$ cat src/rtl/muldiv_pkg.sv
// Shared types and constants for the iterative RV32M multiply/divide unit.
// Covers operation decode, FSM states, iteration count and special-case results.
package muldiv_pkg;

  typedef enum logic [2:0] {
    OpMul    = 3'b000,
    OpMulh   = 3'b001,
    OpMulhsu = 3'b010,
    OpMulhu  = 3'b011,
    OpDiv    = 3'b100,
    OpDivu   = 3'b101,
    OpRem    = 3'b110,
    OpRemu   = 3'b111
  } op_e;

  typedef enum logic [1:0] {
    StIdle = 2'd0,
    StCalc = 2'd1,
    StDone = 2'd2
  } state_e;

  localparam int unsigned ITERATIONS = 32;
  localparam int unsigned CNT_WIDTH  = $clog2(ITERATIONS);

  localparam logic [31:0] DIV_ZERO_QUOTIENT  = 32'hFFFF_FFFF;
  localparam logic [31:0] OVERFLOW_QUOTIENT  = 32'h8000_0000;
  localparam logic [31:0] OVERFLOW_REMAINDER = 32'h0000_0000;

  function automatic logic is_signed_a(input op_e op);
    return (op == OpMulh) || (op == OpMulhsu) || (op == OpDiv) || (op == OpRem);
  endfunction

  function automatic logic is_signed_b(input op_e op);
    return (op == OpMulh) || (op == OpDiv) || (op == OpRem);
  endfunction

  function automatic logic is_div_op(input op_e op);
    return (op == OpDiv) || (op == OpDivu) || (op == OpRem) || (op == OpRemu);
  endfunction

  function automatic logic is_rem_op(input op_e op);
    return (op == OpRem) || (op == OpRemu);
  endfunction

endpackage

$ cat src/rtl/muldiv_step.sv
// One combinational iteration on the shared 2W-bit accumulator: shift-add for
// multiply, restoring compare-subtract-shift for divide.
module muldiv_step #(
  parameter int unsigned WORD_WIDTH = 32
) (
  input  logic                    is_div_i,
  input  logic [2*WORD_WIDTH-1:0] acc_i,
  input  logic [WORD_WIDTH-1:0]   operand_i,
  output logic [2*WORD_WIDTH-1:0] acc_o
);

  localparam int unsigned W = WORD_WIDTH;

  logic [W:0] mul_sum;
  logic [W:0] div_shift;
  logic [W:0] div_diff;

  always_comb begin
    // Multiply: low half holds the remaining multiplier bits, high half the partial sum.
    mul_sum   = {1'b0, acc_i[2*W-1:W]} + (acc_i[0] ? {1'b0, operand_i} : '0);
    // Divide: high half is the partial remainder, low half shifts the dividend out
    // and the quotient bits in.
    div_shift = {acc_i[2*W-1:W], acc_i[W-1]};
    div_diff  = div_shift - {1'b0, operand_i};

    if (!is_div_i) begin
      acc_o = {mul_sum, acc_i[W-1:1]};
    end else if (!div_diff[W]) begin
      acc_o = {div_diff[W-1:0], acc_i[W-2:0], 1'b1};
    end else begin
      acc_o = {div_shift[W-1:0], acc_i[W-2:0], 1'b0};
    end
  end

endmodule

$ cat src/rtl/muldiv_unit.sv
// Iterative RV32M multiply/divide unit writing its result to a register-file port.
// Operates on operand magnitudes and applies the sign correction on completion.
module muldiv_unit
  import muldiv_pkg::*;
#(
  parameter int unsigned WORD_WIDTH    = 32,
  parameter int unsigned ADDRESS_WIDTH = 5
) (
  input  logic                     clk,
  input  logic                     rst,
  input  logic                     start,
  input  logic [2:0]               op,
  input  logic [WORD_WIDTH-1:0]    rs1_val,
  input  logic [WORD_WIDTH-1:0]    rs2_val,
  input  logic [ADDRESS_WIDTH-1:0] rd_addr,
  output logic                     busy,
  output logic                     done,
  output logic [WORD_WIDTH-1:0]    wd,
  output logic [ADDRESS_WIDTH-1:0] wa,
  output logic                     wen
);

  localparam int unsigned W = WORD_WIDTH;

  state_e                   state_q, state_d;
  logic [CNT_WIDTH-1:0]     cnt_q, cnt_d;
  op_e                      op_q, op_d;
  logic [W-1:0]             opnd_q, opnd_d;
  logic [2*W-1:0]           acc_q, acc_d;
  logic                     neg_q, neg_d;
  logic                     special_q, special_d;
  logic [W-1:0]             wd_q, wd_d;
  logic [ADDRESS_WIDTH-1:0] wa_q, wa_d;

  op_e          op_in;
  logic         sign_a, sign_b;
  logic [W-1:0] mag_a, mag_b;
  logic         div_zero, overflow;
  logic [W-1:0] special_res;

  always_comb begin
    op_in       = op_e'(op);
    sign_a      = is_signed_a(op_in) & rs1_val[W-1];
    sign_b      = is_signed_b(op_in) & rs2_val[W-1];
    mag_a       = sign_a ? (~rs1_val + 1'b1) : rs1_val;
    mag_b       = sign_b ? (~rs2_val + 1'b1) : rs2_val;
    div_zero    = is_div_op(op_in) && (rs2_val == '0);
    overflow    = ((op_in == OpDiv) || (op_in == OpRem)) &&
                  (rs1_val == OVERFLOW_QUOTIENT) && (rs2_val == '1);
    special_res = OVERFLOW_QUOTIENT;
    if (div_zero) begin
      special_res = is_rem_op(op_in) ? rs1_val : DIV_ZERO_QUOTIENT;
    end else if (is_rem_op(op_in)) begin
      special_res = OVERFLOW_REMAINDER;
    end
  end

  logic [2*W-1:0] step_acc;

  muldiv_step #(
    .WORD_WIDTH(W)
  ) u_step (
    .is_div_i (is_div_op(op_q)),
    .acc_i    (acc_q),
    .operand_i(opnd_q),
    .acc_o    (step_acc)
  );

  // Result of the final iteration, sign-corrected, ready to be captured into wd.
  logic [2*W-1:0] prod;
  logic [W-1:0]   div_raw;
  logic [W-1:0]   result;

  always_comb begin
    prod    = neg_q ? (~step_acc + 1'b1) : step_acc;
    div_raw = is_rem_op(op_q) ? step_acc[2*W-1:W] : step_acc[W-1:0];
    if (is_div_op(op_q)) begin
      result = neg_q ? (~div_raw + 1'b1) : div_raw;
    end else if (op_q == OpMul) begin
      result = prod[W-1:0];
    end else begin
      result = prod[2*W-1:W];
    end
  end

  always_comb begin
    state_d   = state_q;
    cnt_d     = cnt_q;
    op_d      = op_q;
    opnd_d    = opnd_q;
    acc_d     = acc_q;
    neg_d     = neg_q;
    special_d = special_q;
    wd_d      = wd_q;
    wa_d      = wa_q;

    unique case (state_q)
      StIdle: begin
        if (start) begin
          state_d   = StCalc;
          cnt_d     = '0;
          op_d      = op_in;
          wa_d      = rd_addr;
          neg_d     = (op_in == OpRem) ? sign_a : (sign_a ^ sign_b);
          special_d = div_zero | overflow;
          opnd_d    = is_div_op(op_in) ? mag_b : mag_a;
          if (div_zero | overflow) begin
            acc_d = {{W{1'b0}}, special_res};
          end else begin
            acc_d = {{W{1'b0}}, (is_div_op(op_in) ? mag_a : mag_b)};
          end
        end
      end
      StCalc: begin
        if (special_q) begin
          state_d = StDone;
          wd_d    = acc_q[W-1:0];
        end else begin
          acc_d = step_acc;
          cnt_d = cnt_q + 1'b1;
          if (cnt_q == CNT_WIDTH'(ITERATIONS - 1)) begin
            state_d = StDone;
            wd_d    = result;
          end
        end
      end
      StDone: begin
        state_d   = StIdle;
        special_d = 1'b0;
      end
      default: state_d = StIdle;
    endcase
  end

  always_ff @(posedge clk or posedge rst) begin
    if (rst) begin
      state_q   <= StIdle;
      cnt_q     <= '0;
      op_q      <= OpMul;
      opnd_q    <= '0;
      acc_q     <= '0;
      neg_q     <= 1'b0;
      special_q <= 1'b0;
      wd_q      <= '0;
      wa_q      <= '0;
    end else begin
      state_q   <= state_d;
      cnt_q     <= cnt_d;
      op_q      <= op_d;
      opnd_q    <= opnd_d;
      acc_q     <= acc_d;
      neg_q     <= neg_d;
      special_q <= special_d;
      wd_q      <= wd_d;
      wa_q      <= wa_d;
    end
  end

  assign busy = (state_q != StIdle);
  assign done = (state_q == StDone);
  assign wd   = wd_q;
  assign wa   = wa_q;
  assign wen  = done && (wa_q != '0);

endmodule
$ cat config.mk
export PLATFORM = ihp-sg13g2
export DESIGN_NAME = muldiv_unit
export DESIGN_NICKNAME = d
export VERILOG_FILES = /design/src/rtl/muldiv_pkg.sv /design/src/rtl/muldiv_step.sv /design/src/rtl/muldiv_unit.sv
export SDC_FILE = /design/constraint.sdc
export NUM_CORES = 1
export LEC_CHECK = 0
export ABC_AREA = 1
export ABC_CLOCK_PERIOD_IN_PS = 5800
export BUFFER_PORTS_ARGS = -buffer_cell sg13g2_buf_2
export CAP_MARGIN = 20
export CORE_UTILIZATION = 64
export DETAILED_ROUTE_END_ITERATION = 16
export HOLD_SLACK_MARGIN = 0.05
export PLACE_DENSITY = 0.85
export SYNTH_ARGS = -nofsm -noshare
export SYNTH_HDL_FRONTEND = slang
export SYNTH_SLANG_ARGS = --single-unit
$ cat constraint.sdc
create_clock -name clk -period 5.8 [get_ports clk]
set_clock_uncertainty 0.05 [all_clocks]
set_input_delay 0.29 -clock clk [delete_from_list [all_inputs] [get_ports clk]]
set_output_delay 0.29 -clock clk [all_outputs]
set_load 0.05 [all_outputs]
$ cat ihp-sg13g2_excerpts/config.mk
# Some lines of ihp-sg13g2/config.mk
# A value set with ?= is a default, which the design's own settings replace.
export DONT_USE_CELLS += \
sg13g2_lgcp_1 \
sg13g2_sighold \
sg13g2_slgcp_1 \
sg13g2_dfrbp_2
export IO_PLACER_V ?= Metal2
export IO_PLACER_H ?= Metal3
export CORE_MARGIN ?= 17.5
export PLACE_DENSITY ?= 0.65
export MIN_ROUTING_LAYER    ?= Metal2
export MAX_ROUTING_LAYER    ?= Metal5
$ cat ihp-sg13g2_excerpts/tech.lef
# Some lines of ihp-sg13g2/lef/sg13g2_tech.lef
LAYER Metal2
  TYPE ROUTING ;
  DIRECTION VERTICAL ;
  PITCH 0.48 ;
  WIDTH 0.20 ;
END Metal2
LAYER Metal3
  TYPE ROUTING ;
  DIRECTION HORIZONTAL ;
  PITCH 0.42 ;
  WIDTH 0.20 ;
END Metal3
LAYER Metal4
  TYPE ROUTING ;
  DIRECTION VERTICAL ;
  PITCH 0.48 ;
  WIDTH 0.20 ;
END Metal4
LAYER Metal5
  TYPE ROUTING ;
  DIRECTION HORIZONTAL ;
  PITCH 0.42 ;
  WIDTH 0.20 ;
END Metal5
# Some lines of ihp-sg13g2/lef/sg13g2_stdcell.lef
SITE CoreSite
  CLASS CORE ;
  SIZE 0.48 BY 3.78 ;
END CoreSite
$ cat ihp-sg13g2_excerpts/setRC.tcl
# Some lines of ihp-sg13g2/setRC.tcl
# Resistance in kohm and capacitance in pF, per um of wire. Final timing uses extracted values instead.
set_layer_rc -layer Metal2 -resistance 2.53519E-03 -capacitance 1.69121E-04
set_layer_rc -layer Metal3 -resistance 1.54329E-03 -capacitance 1.82832E-04
set_layer_rc -layer Metal4 -resistance 6.31424E-04 -capacitance 1.66454E-04
set_layer_rc -layer Metal5 -resistance 6.84051E-04 -capacitance 8.57431E-05
set_wire_rc -signal -resistance 2.07259E-03 -capacitance 1.73072E-04
set_wire_rc -clock -resistance 2.48603E-03 -capacitance 1.44812E-04
$ cat ihp-sg13g2_excerpts/cells.lib
/* An excerpt, not the whole library; the values are those that the flow read. It holds, for a
   selection of cell families, the type with the most instances after synthesis of the first run. It
   also covers part of the worst setup path after layout of the first run. Some of that path's arcs
   have their delay table, in full. Of an arc's conditions, only those that set its delay on the
   path are kept. Everything else is left out. */
/* ihp-sg13g2/lib/sg13g2_stdcell_typ_1p20V_25C.lib */
library (sg13g2_stdcell_typ_1p20V_25C) {
  delay_model : table_lookup;
  capacitive_load_unit (1,pf);
  leakage_power_unit : "1pW";
  time_unit : "1ns";
  voltage_unit : "1V";
  nom_temperature : 25;
  nom_voltage : 1.2;
  operating_conditions (sg13g2_stdcell_typ_1p20V_25C) {
    process : 1;
    temperature : 25;
    voltage : 1.2;
  }
  lu_table_template (TIMING_DELAY_7x7ds1) {
    variable_1 : input_net_transition;
    variable_2 : total_output_net_capacitance;
  }
  cell (sg13g2_a21oi_1) {
    area : 9.072;
    cell_leakage_power : 114.477;
    pin (Y) {
      direction : "output";
      function : "!((A1*A2)+B1)";
      max_capacitance : 0.3;
    }
    pin (A1) {
      direction : "input";
      capacitance : 0.00301392;
    }
    pin (A2) {
      direction : "input";
      capacitance : 0.00304949;
    }
    pin (B1) {
      direction : "input";
      capacitance : 0.00287829;
    }
  }
  cell (sg13g2_inv_1) {
    area : 5.4432;
    cell_leakage_power : 63.0032;
    pin (Y) {
      direction : "output";
      function : "!(A)";
      max_capacitance : 0.3;
    }
    pin (A) {
      direction : "input";
      capacitance : 0.00286745;
    }
  }
  cell (sg13g2_nand2_1) {
    area : 7.2576;
    cell_leakage_power : 81.2456;
    pin (Y) {
      direction : "output";
      function : "!(A*B)";
      max_capacitance : 0.3;
      timing () {
        related_pin : "A";
        timing_sense : negative_unate;
        timing_type : combinational;
        cell_rise (TIMING_DELAY_7x7ds1) {
          index_1 ("0.0186, 0.0966, 0.174, 0.3294, 0.6408, 1.263, 2.5074");
          index_2 ("0.001, 0.0234, 0.039, 0.0648, 0.108, 0.18, 0.3");
          values ( \
            "0.022718, 0.0868603, 0.130096, 0.20142, 0.320847, 0.520133, 0.85146", \
            "0.0437056, 0.129513, 0.174291, 0.246105, 0.365471, 0.565524, 0.89649", \
            "0.0541793, 0.163308, 0.213434, 0.287968, 0.407899, 0.606988, 0.938816", \
            "0.0673349, 0.215685, 0.278617, 0.36541, 0.493274, 0.695091, 1.0268", \
            "0.0822709, 0.29173, 0.37664, 0.49014, 0.644312, 0.865312, 1.20561", \
            "0.0964593, 0.388683, 0.511224, 0.665425, 0.871485, 1.1448, 1.53076", \
            "0.10454, 0.507495, 0.681373, 0.905076, 1.19194, 1.56387, 2.05647" \
          );
        }
      }
    }
    pin (A) {
      direction : "input";
      capacitance : 0.00288593;
    }
    pin (B) {
      direction : "input";
      capacitance : 0.00297812;
    }
  }
  cell (sg13g2_o21ai_1) {
    area : 9.072;
    cell_leakage_power : 126.64;
    pin (Y) {
      direction : "output";
      function : "!((A1+A2)*B1)";
      max_capacitance : 0.3;
    }
    pin (A1) {
      direction : "input";
      capacitance : 0.00337155;
    }
    pin (A2) {
      direction : "input";
      capacitance : 0.0033406;
    }
    pin (B1) {
      direction : "input";
      capacitance : 0.00320963;
    }
  }
  cell (sg13g2_xor2_1) {
    area : 14.5152;
    pin (X) {
      direction : "output";
      function : "(A^B)";
      max_capacitance : 0.3;
      timing () {
        related_pin : "B";
        timing_sense : positive_unate;
        timing_type : combinational;
        when : "!A";
        cell_fall (TIMING_DELAY_7x7ds1) {
          index_1 ("0.0186, 0.0966, 0.174, 0.3294, 0.6408, 1.263, 2.5074");
          index_2 ("0.001, 0.0234, 0.039, 0.0648, 0.108, 0.18, 0.3");
          values ( \
            "0.0809645, 0.141876, 0.177067, 0.234528, 0.330408, 0.490294, 0.756544", \
            "0.112178, 0.174534, 0.210026, 0.267472, 0.363279, 0.522967, 0.78912", \
            "0.133433, 0.197358, 0.233275, 0.290774, 0.386687, 0.546587, 0.812502", \
            "0.163567, 0.230612, 0.266597, 0.324382, 0.420676, 0.5805, 0.846538", \
            "0.203263, 0.277128, 0.313833, 0.37142, 0.467291, 0.6271, 0.893498", \
            "0.253888, 0.337879, 0.376417, 0.43392, 0.530161, 0.689753, 0.955462", \
            "0.313236, 0.417072, 0.460775, 0.52154, 0.618794, 0.779204, 1.04564" \
          );
        }
      }
    }
    pin (A) {
      direction : "input";
      capacitance : 0.00574527;
    }
    pin (B) {
      direction : "input";
      capacitance : 0.00513561;
    }
  }
}
Word level (Yosys, flattened, before mapping)
Cells that the tools add are included.
Operators by class
  add/subtract/negate cells: 7
  equality and inequality tests: 18
  muxes and demuxes: 31
  bitwise operators: 8
  reduce and logical (&&, ||, !) cells: 31
Operators with widths (count)
  $mux 32: 15
  $mux 64: 5
  $pmux 64 s2: 1
  $add 32x1->32 const B: 3
  $not 32->32: 3
  $add 64x1->64 const B: 1
  $eq 32x32->1 const B: 2
  $not 64->64: 1
  $add 32x33->33: 1
  $sub 33x32->33: 1
  $logic_not 32->1: 1
  $eq 3x3->1 const B: 8
  $logic_or 1x1->1: 14
  $mux 5: 2
  $pmux 5 s2: 1
  $reduce_and 2->1: 4
  $reduce_bool 2->1: 4
  $mux 2: 3
  $add 5x1->5 const B: 1
  $eq 5x5->1 const B: 1
  $reduce_bool 5->1: 1
  $logic_and 1x1->1: 4
  $ne 2x2->1 const B: 2
  $pmux 2 s2: 1
  13 further kinds: 15
Storage, ports and cells
  bits in registers: 145
  bits of input ports: 75
  output and inout port bits: 40

Logic depth before layout (Yosys ltp)
Gate-level depths: netlist of the first run.
  word-level depth: 12
  depth in mapped cells: 63

Hierarchy
From an unflattened synthesis of the first run, not the netlist that was laid out.
Unflattened totals
  cells, all modules: 2633
  area, all modules: 28818.1 um^2
By module, submodules not included
  muldiv_unit: instances 1, cells each 1854, area an instance 22032.8 um^2
  muldiv_step: instances 1, cells each 779, area an instance 6785.3 um^2

Worst setup path after synthesis of the first run
OpenSTA, ideal clock, no wires.
  path type: register to register
  start: register opnd_q[0]
  end: register wd_q[26] (netlist: wd[26])
  data arrival time: 3926 ps
  slack: 1706 ps
  cell stages (with the launch flop): 56
  path buffers: 7
  path through: dfrbpq_1 buf_8 inv_8 nor2_2 o21ai_1 nand2_2 nand2_2 nand3_1 nand2_2 nand3_1 nand2_2 nand3_1 nand2_2 nand3_1 nand2_2 nand2_2 nand2_2 nand2_2 [... 20 more ...] nand2_2 inv_2 a21oi_2 nor3_2 nand4_1 buf_4 nor3_2 nand4_1 nor3_2 nand4_1 nand2_2 buf_8 buf_16 nand2_2 xnor2_1 o21ai_1 nand2_1 nand2_1
On the way
  word-level cells in the longest chain between the ends: 10
  elaborated cells between the ends (all ways): 16
  classes of those cells: add/sub: 4; mux: 10; bitwise: 2
Ends and longest elaborated chain
  from (decl): RTL line muldiv_unit.sv:28  | logic [W-1:0] opnd_q, opnd_d;
  from (signal assigned): RTL line muldiv_unit.sv:150  | opnd_q <= opnd_d;
  $sub 33x32->33 or $mux 32 (tied branches): RTL line muldiv_step.sv:24, muldiv_step.sv:20
  $mux 64 or $add 32x33->33 (tied branches): RTL line muldiv_step.sv:28, muldiv_step.sv:20
  $mux 64 (*): RTL line muldiv_step.sv:26  | if (!is_div_i) begin
  $not 64->64 or $mux 32 (tied branches): RTL line muldiv_unit.sv:75, muldiv_unit.sv:76
  $add 64x1->64 or $not 32->32 (tied branches): RTL line muldiv_unit.sv:75, muldiv_unit.sv:78
  $mux 64 or $add 32x1->32 (tied branches): RTL line muldiv_unit.sv:75, muldiv_unit.sv:78
  $mux 32 (on tied branches): RTL line muldiv_unit.sv:79, muldiv_unit.sv:78
  $mux 32 (*): RTL line muldiv_unit.sv:77  | if (is_div_op(op_q)) begin
  $mux 32 (*): RTL line muldiv_unit.sv:121  | if (cnt_q == CNT_WIDTH'(ITERATIONS - 1)) begin
  $mux 32 (*): RTL line muldiv_unit.sv:115  | if (special_q) begin
  to (signal assigned): RTL line muldiv_unit.sv:154  | wd_q <= wd_d;
  to (decl): RTL line muldiv_unit.sv:32  | logic [W-1:0] wd_q, wd_d;
Every way passes the cells marked *; elsewhere a longest branch is shown, timed or not. The select of a mux whose other input is x is not followed.
A chain may end at the register's enable or synchronous reset.

Worst setup path after layout of the first run
  start: register opnd_q[0]
  end: register wd_q[29] (netlist: wd[29])
The elaborated chain is that of the path after synthesis.

Use of the excerpt's cells after synthesis of the first run
Cells by type
  nand2_1: count 429, total area 3113.5 um^2
  o21ai_1: count 359, total area 3256.8 um^2
  inv_1: count 322, total area 1752.7 um^2
  a21oi_1: count 288, total area 2612.7 um^2
  xor2_1: count 17, total area 246.8 um^2
  other types (30): count 1190, total area 17224.6 um^2
  total: count 2605, total area 28207.2 um^2

Slew, load and delay along the final worst setup path of the first run
Loads are pin plus wire capacitance. Wire resistance can move a delay away from a plain table lookup.
Launch
  path type: register to register
  launch clock arrival: 0.3636 ns
Arcs
  dfrbpq_1: timing arc CLK to Q, edge in and out rise to fall, input wire delay 0.0000 ns, input slew 0.0241 ns, fanout 5, output load 0.0463 pF, arc delay 0.2622 ns, output arrival 0.6258 ns
  inv_8: timing arc A to Y, edge in and out fall to rise, input wire delay 0.0006 ns, input slew 0.1465 ns, fanout 2, output load 0.0137 pF, arc delay 0.0421 ns, output arrival 0.6685 ns
  nor2_2: timing arc B to Y, edge in and out rise to fall, input wire delay 0.0001 ns, input slew 0.0349 ns, fanout 2, output load 0.0125 pF, arc delay 0.0401 ns, output arrival 0.7088 ns
  o21ai_1: timing arc A1 to Y, edge in and out fall to rise, input wire delay 0.0001 ns, input slew 0.0400 ns, fanout 2, output load 0.0132 pF, arc delay 0.1607 ns, output arrival 0.8696 ns
  nand2_2: timing arc A to Y, edge in and out rise to fall, input wire delay 0.0002 ns, input slew 0.1621 ns, fanout 2, output load 0.0114 pF, arc delay 0.0909 ns, output arrival 0.9606 ns
  nand2_2: timing arc A to Y, edge in and out fall to rise, input wire delay 0.0001 ns, input slew 0.0668 ns, fanout 2, output load 0.0080 pF, arc delay 0.0443 ns, output arrival 1.0051 ns
  nand3_1: timing arc A to Y, edge in and out rise to fall, input wire delay 0.0000 ns, input slew 0.0408 ns, fanout 2, output load 0.0119 pF, arc delay 0.1191 ns, output arrival 1.1242 ns
  nand2_2: timing arc A to Y, edge in and out fall to rise, input wire delay 0.0002 ns, input slew 0.1223 ns, fanout 2, output load 0.0090 pF, arc delay 0.0590 ns, output arrival 1.1835 ns
  nand3_1: timing arc A to Y, edge in and out rise to fall, input wire delay 0.0001 ns, input slew 0.0461 ns, fanout 2, output load 0.0112 pF, arc delay 0.1164 ns, output arrival 1.3000 ns
  nand2_2: timing arc A to Y, edge in and out fall to rise, input wire delay 0.0001 ns, input slew 0.1182 ns, fanout 2, output load 0.0076 pF, arc delay 0.0555 ns, output arrival 1.3556 ns
  nand3_1: timing arc A to Y, edge in and out rise to fall, input wire delay 0.0001 ns, input slew 0.0432 ns, fanout 2, output load 0.0116 pF, arc delay 0.1184 ns, output arrival 1.4740 ns
  nand2_2: timing arc A to Y, edge in and out fall to rise, input wire delay 0.0002 ns, input slew 0.1215 ns, fanout 2, output load 0.0082 pF, arc delay 0.0572 ns, output arrival 1.5314 ns
  [... 29 more ...]
  nand4_1: timing arc A to Y, edge in and out rise to fall, input wire delay 0.0001 ns, input slew 0.1473 ns, fanout 4, output load 0.0194 pF, arc delay 0.2559 ns, output arrival 3.9281 ns
  nor3_2: timing arc C to Y, edge in and out fall to rise, input wire delay 0.0002 ns, input slew 0.2482 ns, fanout 4, output load 0.0175 pF, arc delay 0.1826 ns, output arrival 4.1109 ns
  nand4_1: timing arc A to Y, edge in and out rise to fall, input wire delay 0.0002 ns, input slew 0.1668 ns, fanout 3, output load 0.0162 pF, arc delay 0.2350 ns, output arrival 4.3462 ns
  nor3_2: timing arc C to Y, edge in and out fall to rise, input wire delay 0.0002 ns, input slew 0.2182 ns, fanout 4, output load 0.0205 pF, arc delay 0.1920 ns, output arrival 4.5384 ns
  nand4_1: timing arc A to Y, edge in and out rise to fall, input wire delay 0.0002 ns, input slew 0.1801 ns, fanout 1, output load 0.0100 pF, arc delay 0.1836 ns, output arrival 4.7223 ns
  nand2_2: timing arc A to Y, edge in and out fall to rise, input wire delay 0.0002 ns, input slew 0.1583 ns, fanout 8, output load 0.0305 pF, arc delay 0.1168 ns, output arrival 4.8392 ns
  buf_1: timing arc A to X, edge in and out rise to rise, input wire delay 0.0003 ns, input slew 0.0972 ns, fanout 8, output load 0.0329 pF, arc delay 0.1756 ns, output arrival 5.0151 ns
  nand2_1: timing arc A to Y, edge in and out rise to fall, input wire delay 0.0002 ns, input slew 0.1399 ns, fanout 1, output load 0.0060 pF, arc delay 0.0883 ns, output arrival 5.1037 ns
  xor2_1: timing arc B to X, edge in and out fall to fall, input wire delay 0.0000 ns, input slew 0.0647 ns, fanout 1, output load 0.0039 pF, arc delay 0.1075 ns, output arrival 5.2112 ns
  o21ai_1: timing arc A2 to Y, edge in and out fall to rise, input wire delay 0.0000 ns, input slew 0.0508 ns, fanout 1, output load 0.0047 pF, arc delay 0.0972 ns, output arrival 5.3085 ns
  nand2_1: timing arc A to Y, edge in and out rise to fall, input wire delay 0.0000 ns, input slew 0.0906 ns, fanout 1, output load 0.0036 pF, arc delay 0.0642 ns, output arrival 5.3727 ns
  nand2_1: timing arc A to Y, edge in and out fall to rise, input wire delay 0.0000 ns, input slew 0.0452 ns, fanout 1, output load 0.0017 pF, arc delay 0.0322 ns, output arrival 5.4050 ns
At the end point
  data arrival time: 5.4050 ns
  required time: 6.0066 ns
  slack: 0.6016 ns

==> results.ini, run 1 <==
[run_status]
outcome = finished with violations
violations = max-fanout violations

[grt]
grt_util_metal4 = 0.0251
metal3_usage = 0.235
first_global_vias = 17000
grt_pass1_wl_um = 114000
grt-ovfl-total = 0
busiest_layer = Metal2
track_usage = 0.160
use_metal2 = 0.398
antenna_found_initial = 0
grt_max_degree = 17

[final_layout]
final_cell_mix = 429 x nand2_1, 359 x o21ai_1, 337 x inv_1
nFillCells = 2244
fin_area_um2 = 30600
diodes = 0
nNetsFinal = 2845
area_growth_pct = 8.39
final_common_cell = nand2_1
drive_gt1_frac = 0.0913
postLayoutCoreUtil = 0.703

[setup_path]
crit_buf_inv = 3
critPathKind = register to register
ff2ff_path_depth = 52
cpMaxStageDelayCell = dfrbpq_1
reg2reg_slack_ns = 0.60
end_kind = register
cpMostUsedCell = nand2_2
cp.arrival_ns = 5.40
critPathMaxFanout = 8
start_kind = register
max_stage_delay_ns = 0.26
critical_path_depth = 52
crit_family = simple AND/OR/NAND/NOR gates
cp.required_ns = 6.01

[routing]
avgRoutedWirePerCell_um = 26.7
drc = 0
drt_iter0_drc = 1904
drt_first_pass_iters = 7
postRouteWirelength_um = 74300
detail_route.vias_per_cell = 6.78
vias = 18900
ant_nets = 0

[synth]
ys_types = 35
ys_seq_elements = 145
postSynthNetCount = 2680
yosysWarnings = 1
synth_flop_cell = dfrbpq_1
syn_area_um2 = 28200
yosysSeqAreaShare = 0.252
synthCells = 2605
avgSynthCellArea_um2 = 10.8

[power]
powerDensity_nw_per_um2 = 300
power_leakage_uw = 0.972
ir_drop_mv = 6.47
power_uw = 9190

[min_path]
worst_hold_path_type = primary input to register
hold_depth = 4

[floorplan]
ios = 115
die_w_um = 245
rows = 55
coreArea_um2 = 43500
taps = 0
start_util = 0.648
die_h_um = 245
die_area_um2 = 60000

[clock_network]
cts-root-buf = buf_8
cts_num_sinks = 145
clockBufferDepth = 3
clk_pin_slew_ns = 0.03
htreeDepth = 5
cts_tree = built
insertion_delay_ns = 0.37
cts_inserted_buffers = 49

[sta]
hold_slack_ns = 0.104
rsz0062_at_grt = false
setup-tns-final_ns = 0
fanout_violations = 1
max-slew-margin-rel = 0.755
maxSlewViolCount = 0
final_hold_viol_count = 0
setup_violations = 0
tightest_slew_ns = 0.615
max_freq_ghz = 0.192
period_share = 0.896
min_period_ns = 5.20

[placement]
dp_hpwl_um = 60500
numPortBuffers = 114
place_congestion = 0.590
place_area_um2 = 28900

[flow_run]
cap_violations = 0

[registers in the layout, indices dropped and copies added (netlist names)]
name and count:
special_q 1, cnt_q 5, acc_q 64, state_q 2
wd 32, op_q 3, neg_q 1, wa 5
opnd_q 32
[final cells by class]
| type | count | area [µm²] | share of cell area |
|---|---|---|---|
| multi-input cells | 1930 | 17500 | 0.573 |
| inverters | 333 | 1850 | 0.0606 |
| clock inverters | 15 | 81.6 | 0.00267 |
| clock buffers | 49 | 1500 | 0.0492 |
| flip-flops and latches | 145 | 7100 | 0.232 |
| repair buffers | 311 | 2520 | 0.0824 |
[worst register-to-register path: cells and delay by family, from the launching register on]
kind,cells,stage delay [ns]
flops,1,0.26
buf+inv,3,0.45
compound gates,2,0.26
simple gates,46,3.98
xor+xnor,1,0.11
[cell usage after synthesis (20+ instances only)]
master	count	share of area
dfrbpq_1	145	0.25
o21ai_1	359	0.12
xnor2_1	102	0.052
nand3_1	137	0.044
a21oi_1	288	0.093
nand2_2	51	0.020
nor2b_1	31	0.010
nor2_1	245	0.063
inv_1	322	0.062
buf_1	157	0.040
a22oi_1	35	0.013
nand3b_1	20	0.0090
nand2b_1	59	0.019
nand2_1	429	0.11
buf_2	24	0.0077
nor3_1	50	0.016
[cell families (layout without fill, tap and decap cells)]
logic type,after synthesis,count (layout),synth area share
flops,145,145,0.252
buf+inv,530,708,0.127
mux,5,5,0.00322
xor+xnor,119,119,0.0612
compound gates,715,715,0.238
simple gates,1091,1091,0.319
[routing by layer]
metal   routed length (µm)  vias to the layer above
Metal5                 464                        -
Metal2               33100                     8551
Metal4                9780                       48
Metal1                   -                     8876
Metal3               31000                     1394
[path summary, 6_finish.rpt]
kind	start	to
setup / recovery	opnd_q[0]	wd[29]
hold / removal	start	special_q
setup reg to reg	opnd_q[0]	wd[29]
hold reg to reg	wd[11]	wd[11]
max in group asynchronous	rst	opnd_q[14]
min in group asynchronous	rst	wd[7]
[report_power, final]
group          total (µW)  internal [µW]  switching [µW]
clock                1220            825             390
combinational        5650           1830            3820
sequential           2320           2030             292
[what timing repair did]
action,4_1_cts,5_1_grt
setup buffers,0,0
hold buffers,6,0
resized for setup,0,0
endpoints found under the hold margin,6,0
[through the flow]
stage	cells	setup WS (ns)
3_3_place_gp	2713	0.958
4_1_cts	2783	0.752
3_5_place_dp	2713	0.787
2_1_floorplan	2605	1.71
6_report	2783	0.602
5_1_grt	2783	0.184
(Power assumes the default switching activity.)
==> inputs of run 2 (changes only) <==
Settings changed: ABC_CLOCK_PERIOD_IN_PS 5800 to 4630, CORE_UTILIZATION 64 to 57, MAX_ROUTING_LAYER set to Metal4, PLACE_DENSITY 0.85 to 0.8, SKIP_LAST_GASP set to 1.
Clock period 5.8 ns to 4.63 ns, I/O delays scaled along.
==> results.ini, run 2 (synthesized netlist as in run 1, its figures left out) <==
[run_status]
outcome = finished with violations
violations = max-fanout violations, negative setup slack

[setup_path]
critPathMaxFanout = 6  ; -2
crit_start = opnd_q[0]
cpMaxStageDelayCell = dfrbpq_2
cp.arrival_ns = 5.03  ; -0.37 ns
ff2ff_path_depth = 59  ; +13%
cp.required_ns = 4.84  ; -1.17 ns
max_stage_delay_ns = 0.21  ; -0.05 ns
cpMostUsedCell = nand2_2
reg2reg_from = opnd_q[0]
setup.worst_path.end = wd[28]
end_kind = register
start_kind = register
r2r_end = wd[28]
reg2reg_slack_ns = -0.19  ; -0.79 ns
critPathKind = register to register

[floorplan]
coreArea_um2 = 48600  ; +12%
die_w_um = 257  ; +5.1%
start_util = 0.580  ; -0.0681
rows = 58  ; +5.5%
ios = 115  ; unchanged
die_h_um = 257  ; +5.1%
die_area_um2 = 66300  ; +10%
taps = 0  ; unchanged

[placement]
numPortBuffers = 114  ; unchanged
place_congestion = 0.716  ; +21%
dp_hpwl_um = 62100  ; +2.6%
post-place-ws_ns = -0.103  ; -0.891 ns

[final_layout]
largest_register = acc_q
final_common_cell = nand2_1
final_cell_mix = 411 x nand2_1, 359 x o21ai_1, 336 x inv_1
area_growth_pct = 12.7
drive_gt1_frac = 0.108  ; +0.0164
nNetsFinal = 2959  ; +4.0%
diodes = 0  ; unchanged
largest_register_ffs = 64  ; unchanged

[min_path]
worst_hold_path_type = primary input to register

[routing]
postRouteWirelength_um = 77700  ; +4.6%
vias = 19200  ; +2.0%
drt_first_pass_iters = 5  ; -2
avgRoutedWirePerCell_um = 26.8  ; +0.49%
drt_iter0_drc = 2140  ; +12%
drc = 0  ; unchanged
ant_nets = 0  ; unchanged
detail_route.vias_per_cell = 6.64  ; -2.0%

[sta]
final_hold_viol_count = 0  ; unchanged
period_share = 1.04  ; +0.144
max_freq_ghz = 0.208  ; +7.9%
tightest_slew_ns = 0.385  ; -0.230 ns
maxSlewViolCount = 0  ; unchanged
max-slew-margin-rel = 0.846  ; +0.0918
fanout_violations = 1  ; unchanged
rsz0062_at_grt = true
layout_setup_ws_ns = -0.188  ; -0.789 ns
min_period_ns = 4.82  ; -0.381 ns
setup_violations = 24  ; +24

[clock_network]
cts_num_sinks = 145  ; unchanged
cts-root-buf = buf_8
cts_inserted_buffers = 49  ; unchanged
htreeDepth = 5  ; unchanged
cts_tree = built
insertion_delay_ns = 0.38  ; about the same
clockBufferDepth = 3  ; unchanged
clk_pin_slew_ns = 0.03  ; about the same

[flow_run]
cap_violations = 0  ; unchanged

[grt]
grt-ovfl-total = 0  ; unchanged
grt_pass1_wl_um = 116000  ; +1.9%
antenna_found_initial = 0  ; unchanged
first_global_vias = 17300  ; +2.1%
track_usage = 0.207  ; +0.0470
grt_max_degree = 17  ; unchanged

==> run 2: critical path, delay by kind of cell (launching register included) <==
family	cells	cell delay (ns)
and+or+nand+nor	50	3.76
buffers and inverters	7	0.43
DFF	1	0.21
AOI/OAI and AO/OA	2	0.27
==> run 2: layout make-up <==
type                            count  area [µm²]
Clock buffer                       49        1500
Clock inverter                     15        81.6
Fill cell                        2628       16800
Inverter                          333        1860
Multi-Input combinational cell   1930       17700
Sequential cell                   145        7110
Timing Repair Buffer              425        3570
==> run 2: worst min path at each step <==
stage / from / endpoint / slack (ns) / depth (start not counted)
final: rs1_val[17] / opnd_q[17] / 0.07 / 3
after global routing: rs1_val[17] / opnd_q[17] / 0.06 / 3
after CTS: rs1_val[17] / opnd_q[17] / 0.05 / 3
after detailed placement: cnt_q[3] / cnt_q[3] / 0.23 / 2
after global placement: cnt_q[3] / cnt_q[3] / 0.22 / 2
after floorplan: cnt_q[3] / cnt_q[3] / 0.21 / 2
==> run 2: metal layers <==
layer   GRT usage  vias up  wire length, µm
Metal4     0.0230        0            10500
Metal3      0.218     1437            32100
Metal2      0.376     8699            35200
Metal5          -        -                0
Metal1          -     9106                -
==> run 2: what timing repair did <==
item / CTS / global route
endpoints found under the hold margin: 11 / 1
setup buffers: 4 / 71
pin swaps: 3 / 55
gates resized for setup: 1 / 59
setup endpoints to repair: 8 / 45
hold buffers: 12 / 1
==> run 2: metrics by stage <==
stage / setup TNS, ns / cell area [µm²] / hold slack [ns] / util / instances
final: -2.62 / 31800 / 0.0734 / 0.654 / 2897
after global routing: -9.71 / 31800 / 0.0590 / 0.654 / 2897
after CTS: -0.000779 / 31000 / 0.0500 / 0.637 / 2825
after detailed placement: -0.247 / 29200 / 0.231 / 0.600 / 2745
after global placement: 0 / 29200 / 0.223 / 0.600 / 2745
after floorplan: 0 / 28200 / 0.215 / - / 2605
Power of run 2 is left out: the tool's default activity adds up to more than one toggle a clock period on the data nets, which glitch-free logic cannot reach.
==> inputs of run 3 (changes only) <==
Settings changed: ABC_CLOCK_PERIOD_IN_PS 4630 to 5900, CORE_UTILIZATION 57 to 65, CTS_BUF_LIST set to sg13g2_buf_2, MAX_ROUTING_LAYER Metal4 to unset, PLACE_DENSITY 0.8 to 0.86.
Clock period 4.63 ns to 5.9 ns, I/O delays scaled along.
==> results.ini, run 3 (synthesized netlist as in run 1, its figures left out) <==
[clock_network]
clockBufferDepth = 3  ; unchanged
cts_setup_buffers = 0  ; -4
htreeDepth = 5  ; unchanged
cts_num_sinks = 145  ; unchanged
cts_inserted_buffers = 49  ; unchanged
insertion_delay_ns = 0.47  ; +0.09 ns
clk_pin_slew_ns = 0.07  ; +0.04 ns
cts-root-buf = buf_2
cts_tree = built

[sta]
final_hold_viol_count = 0  ; unchanged
max_freq_ghz = 0.186  ; -10%
period_share = 0.910  ; -0.131
setup_violations = 0  ; -100%
tightest_slew_ns = 0.672  ; +0.287 ns
min_period_ns = 5.37  ; +0.550 ns
max-slew-margin-rel = 0.732  ; -0.115
setup-tns-final_ns = 0  ; +2.62 ns
maxSlewViolCount = 0  ; unchanged
layout_setup_ws_ns = 0.532  ; +0.720 ns
rsz0062_at_grt = false
fanout_violations = 1  ; unchanged

[power]
powerDensity_nw_per_um2 = 276
p_clk_frac = 0.055
pwr-share-seq = 0.275
pwr-share-comb = 0.670
p_int_uw = 3960
netSwitchingFraction = 0.519
ir_drop_mv = 17.8
power_leakage_uw = 0.924
power.switching_uw = 4290

[routing]
metal3_length_um = 31300  ; -2.4%
vias = 18900  ; -1.9%
drt_iter0_drc = 2025  ; -5.4%
ant_nets = 0  ; unchanged
drc = 0  ; unchanged
postRouteWirelength_um = 73400  ; -5.6%
wl_metal2_um = 32400  ; -8.1%
dr_wl_metal4_um = 9550  ; -8.8%
avgRoutedWirePerCell_um = 26.2  ; -2.4%
drt_first_pass_iters = 5  ; unchanged
detail_route.vias_per_cell = 6.73  ; +1.4%

[setup_path]
reg2reg_from = opnd_q[0]
r2r_end = wd[29]
cp.arrival_ns = 5.65  ; +0.62 ns
start_kind = register
ff2ff_path_depth = 51  ; -14%
critPathMaxFanout = 8  ; +2
critPathKind = register to register
max_stage_delay_ns = 0.28  ; +0.07 ns
crit_family = simple AND/OR/NAND/NOR gates
cpMaxStageDelayCell = dfrbpq_1
cpMostUsedCell = nand2_2
crit_buf_inv = 4  ; -3
cp.required_ns = 6.18  ; +1.34 ns
end_kind = register
reg2reg_slack_ns = 0.53  ; +0.72 ns

[run_status]
outcome = finished with violations
violations = max-fanout violations

[final_layout]
largest_register_ffs = 64  ; unchanged
nNetsFinal = 2865  ; -3.2%
area_growth_pct = 5.84
multi_input_area_um2 = 17500  ; -0.81%
seq_area_um2 = 7100  ; -0.13%
nFillCells = 2219  ; -16%
diodes = 0  ; unchanged
final_cell_mix = 429 x nand2_1, 359 x o21ai_1, 337 x inv_1
drive_gt1_frac = 0.0913  ; -0.0164
final_common_cell = nand2_1
largest_register = acc_q

[floorplan]
coreArea_um2 = 42400  ; -13%
die_h_um = 243  ; -5.5%
start_util = 0.665  ; +0.0847
ios = 115  ; unchanged
die_area_um2 = 59200  ; -11%
taps = 0  ; unchanged
rows = 54  ; -6.9%
die_w_um = 243  ; -5.5%

[grt]
antenna_found_initial = 0  ; unchanged
track_usage = 0.162  ; -0.0451
grt-ovfl-total = 0  ; unchanged
first_global_vias = 17200  ; -0.62%
grt_max_degree = 17  ; unchanged
grt_pass1_wl_um = 113000  ; -2.9%

[placement]
dp_hpwl_um = 60100  ; -3.2%
place_congestion = 0.596  ; -17%
numPortBuffers = 114  ; unchanged
post-place-ws_ns = 0.743  ; +0.846 ns

[min_path]
min-delay-start = rs1_val[30]
worst_hold_path_type = primary input to register
hold_end = opnd_q[30]
hold_depth = 4  ; +1

[flow_run]
cap_violations = 0  ; unchanged

-- run 3: repair_timing --
action | CTS | global route
hold buffers | 12 | 15
hold endpoints to repair | 11 | 15
resized for setup | 0 | 0
-- run 3: worst max path at each step --
stage,start,end,slack (ns),depth (start not counted)
floorplan,opnd_q[0],wd[26],1.81,55
global placement,opnd_q[0],wd[28],0.96,60
detailed placement,opnd_q[0],wd[29],0.74,51
CTS,opnd_q[0],wd[29],0.71,51
global route,opnd_q[0],wd[29],0.002,53
finish,opnd_q[0],wd[29],0.53,51
-- run 3: worst reg2reg max path: cells and delay by family (launching register included) --
family | cells | stage delay (ns)
buffers and inverters | 4 | 0.57
AND/OR/NAND/NOR | 43 | 3.87
AO/OA/AOI/OAI | 3 | 0.37
flip-flops | 1 | 0.28
XOR/XNOR | 1 | 0.11
-- run 3: area by class of cell --
| type | instances | area share |
|---|---|---|
| Clock buffer | 49 | 0.0149 |
| Clock inverter | 15 | 0.00273 |
| Inverter | 333 | 0.0621 |
| Multi-Input combinational cell | 1930 | 0.587 |
| Sequential cell | 145 | 0.238 |
| Timing Repair Buffer | 331 | 0.0957 |
-- run 3: stage by stage --
| step | util | hold WS, ns | total power [µW] | std cells | instance area, µm² |
|---|---|---|---|---|---|
| after floorplan | - | 0.215 | 6390 | 2605 | 28200 |
| after global placement | 0.681 | 0.226 | 7430 | 2712 | 28900 |
| after detailed placement | 0.681 | 0.232 | 7600 | 2712 | 28900 |
| after CTS | 0.698 | 0.0507 | 8070 | 2788 | 29600 |
| after global routing | 0.704 | 0.0618 | 8840 | 2803 | 29900 |
| final | 0.704 | 0.108 | 8250 | 2803 | 29900 |
-- run 3: layer usage --
| metal | up-vias | GRT usage | share of wire |
|---|---|---|---|
| Metal5 | - | 0 | 0.0023 |
| Metal4 | 28 | 0.0227 | 0.13 |
| Metal3 | 1410 | 0.246 | 0.43 |
| Metal2 | 8525 | 0.395 | 0.44 |
| Metal1 | 8913 | - | - |
-- run 3: power by group through the flow --
stage          clock (µW)  sequential (µW)  combinational [µW]
2_1_floorplan           0             2280                4110
3_3_place_gp            0             2270                5160
3_5_place_dp            0             2280                5320
4_1_cts               441             2260                5370
5_1_grt               486             2300                6050
6_report              453             2270                5530
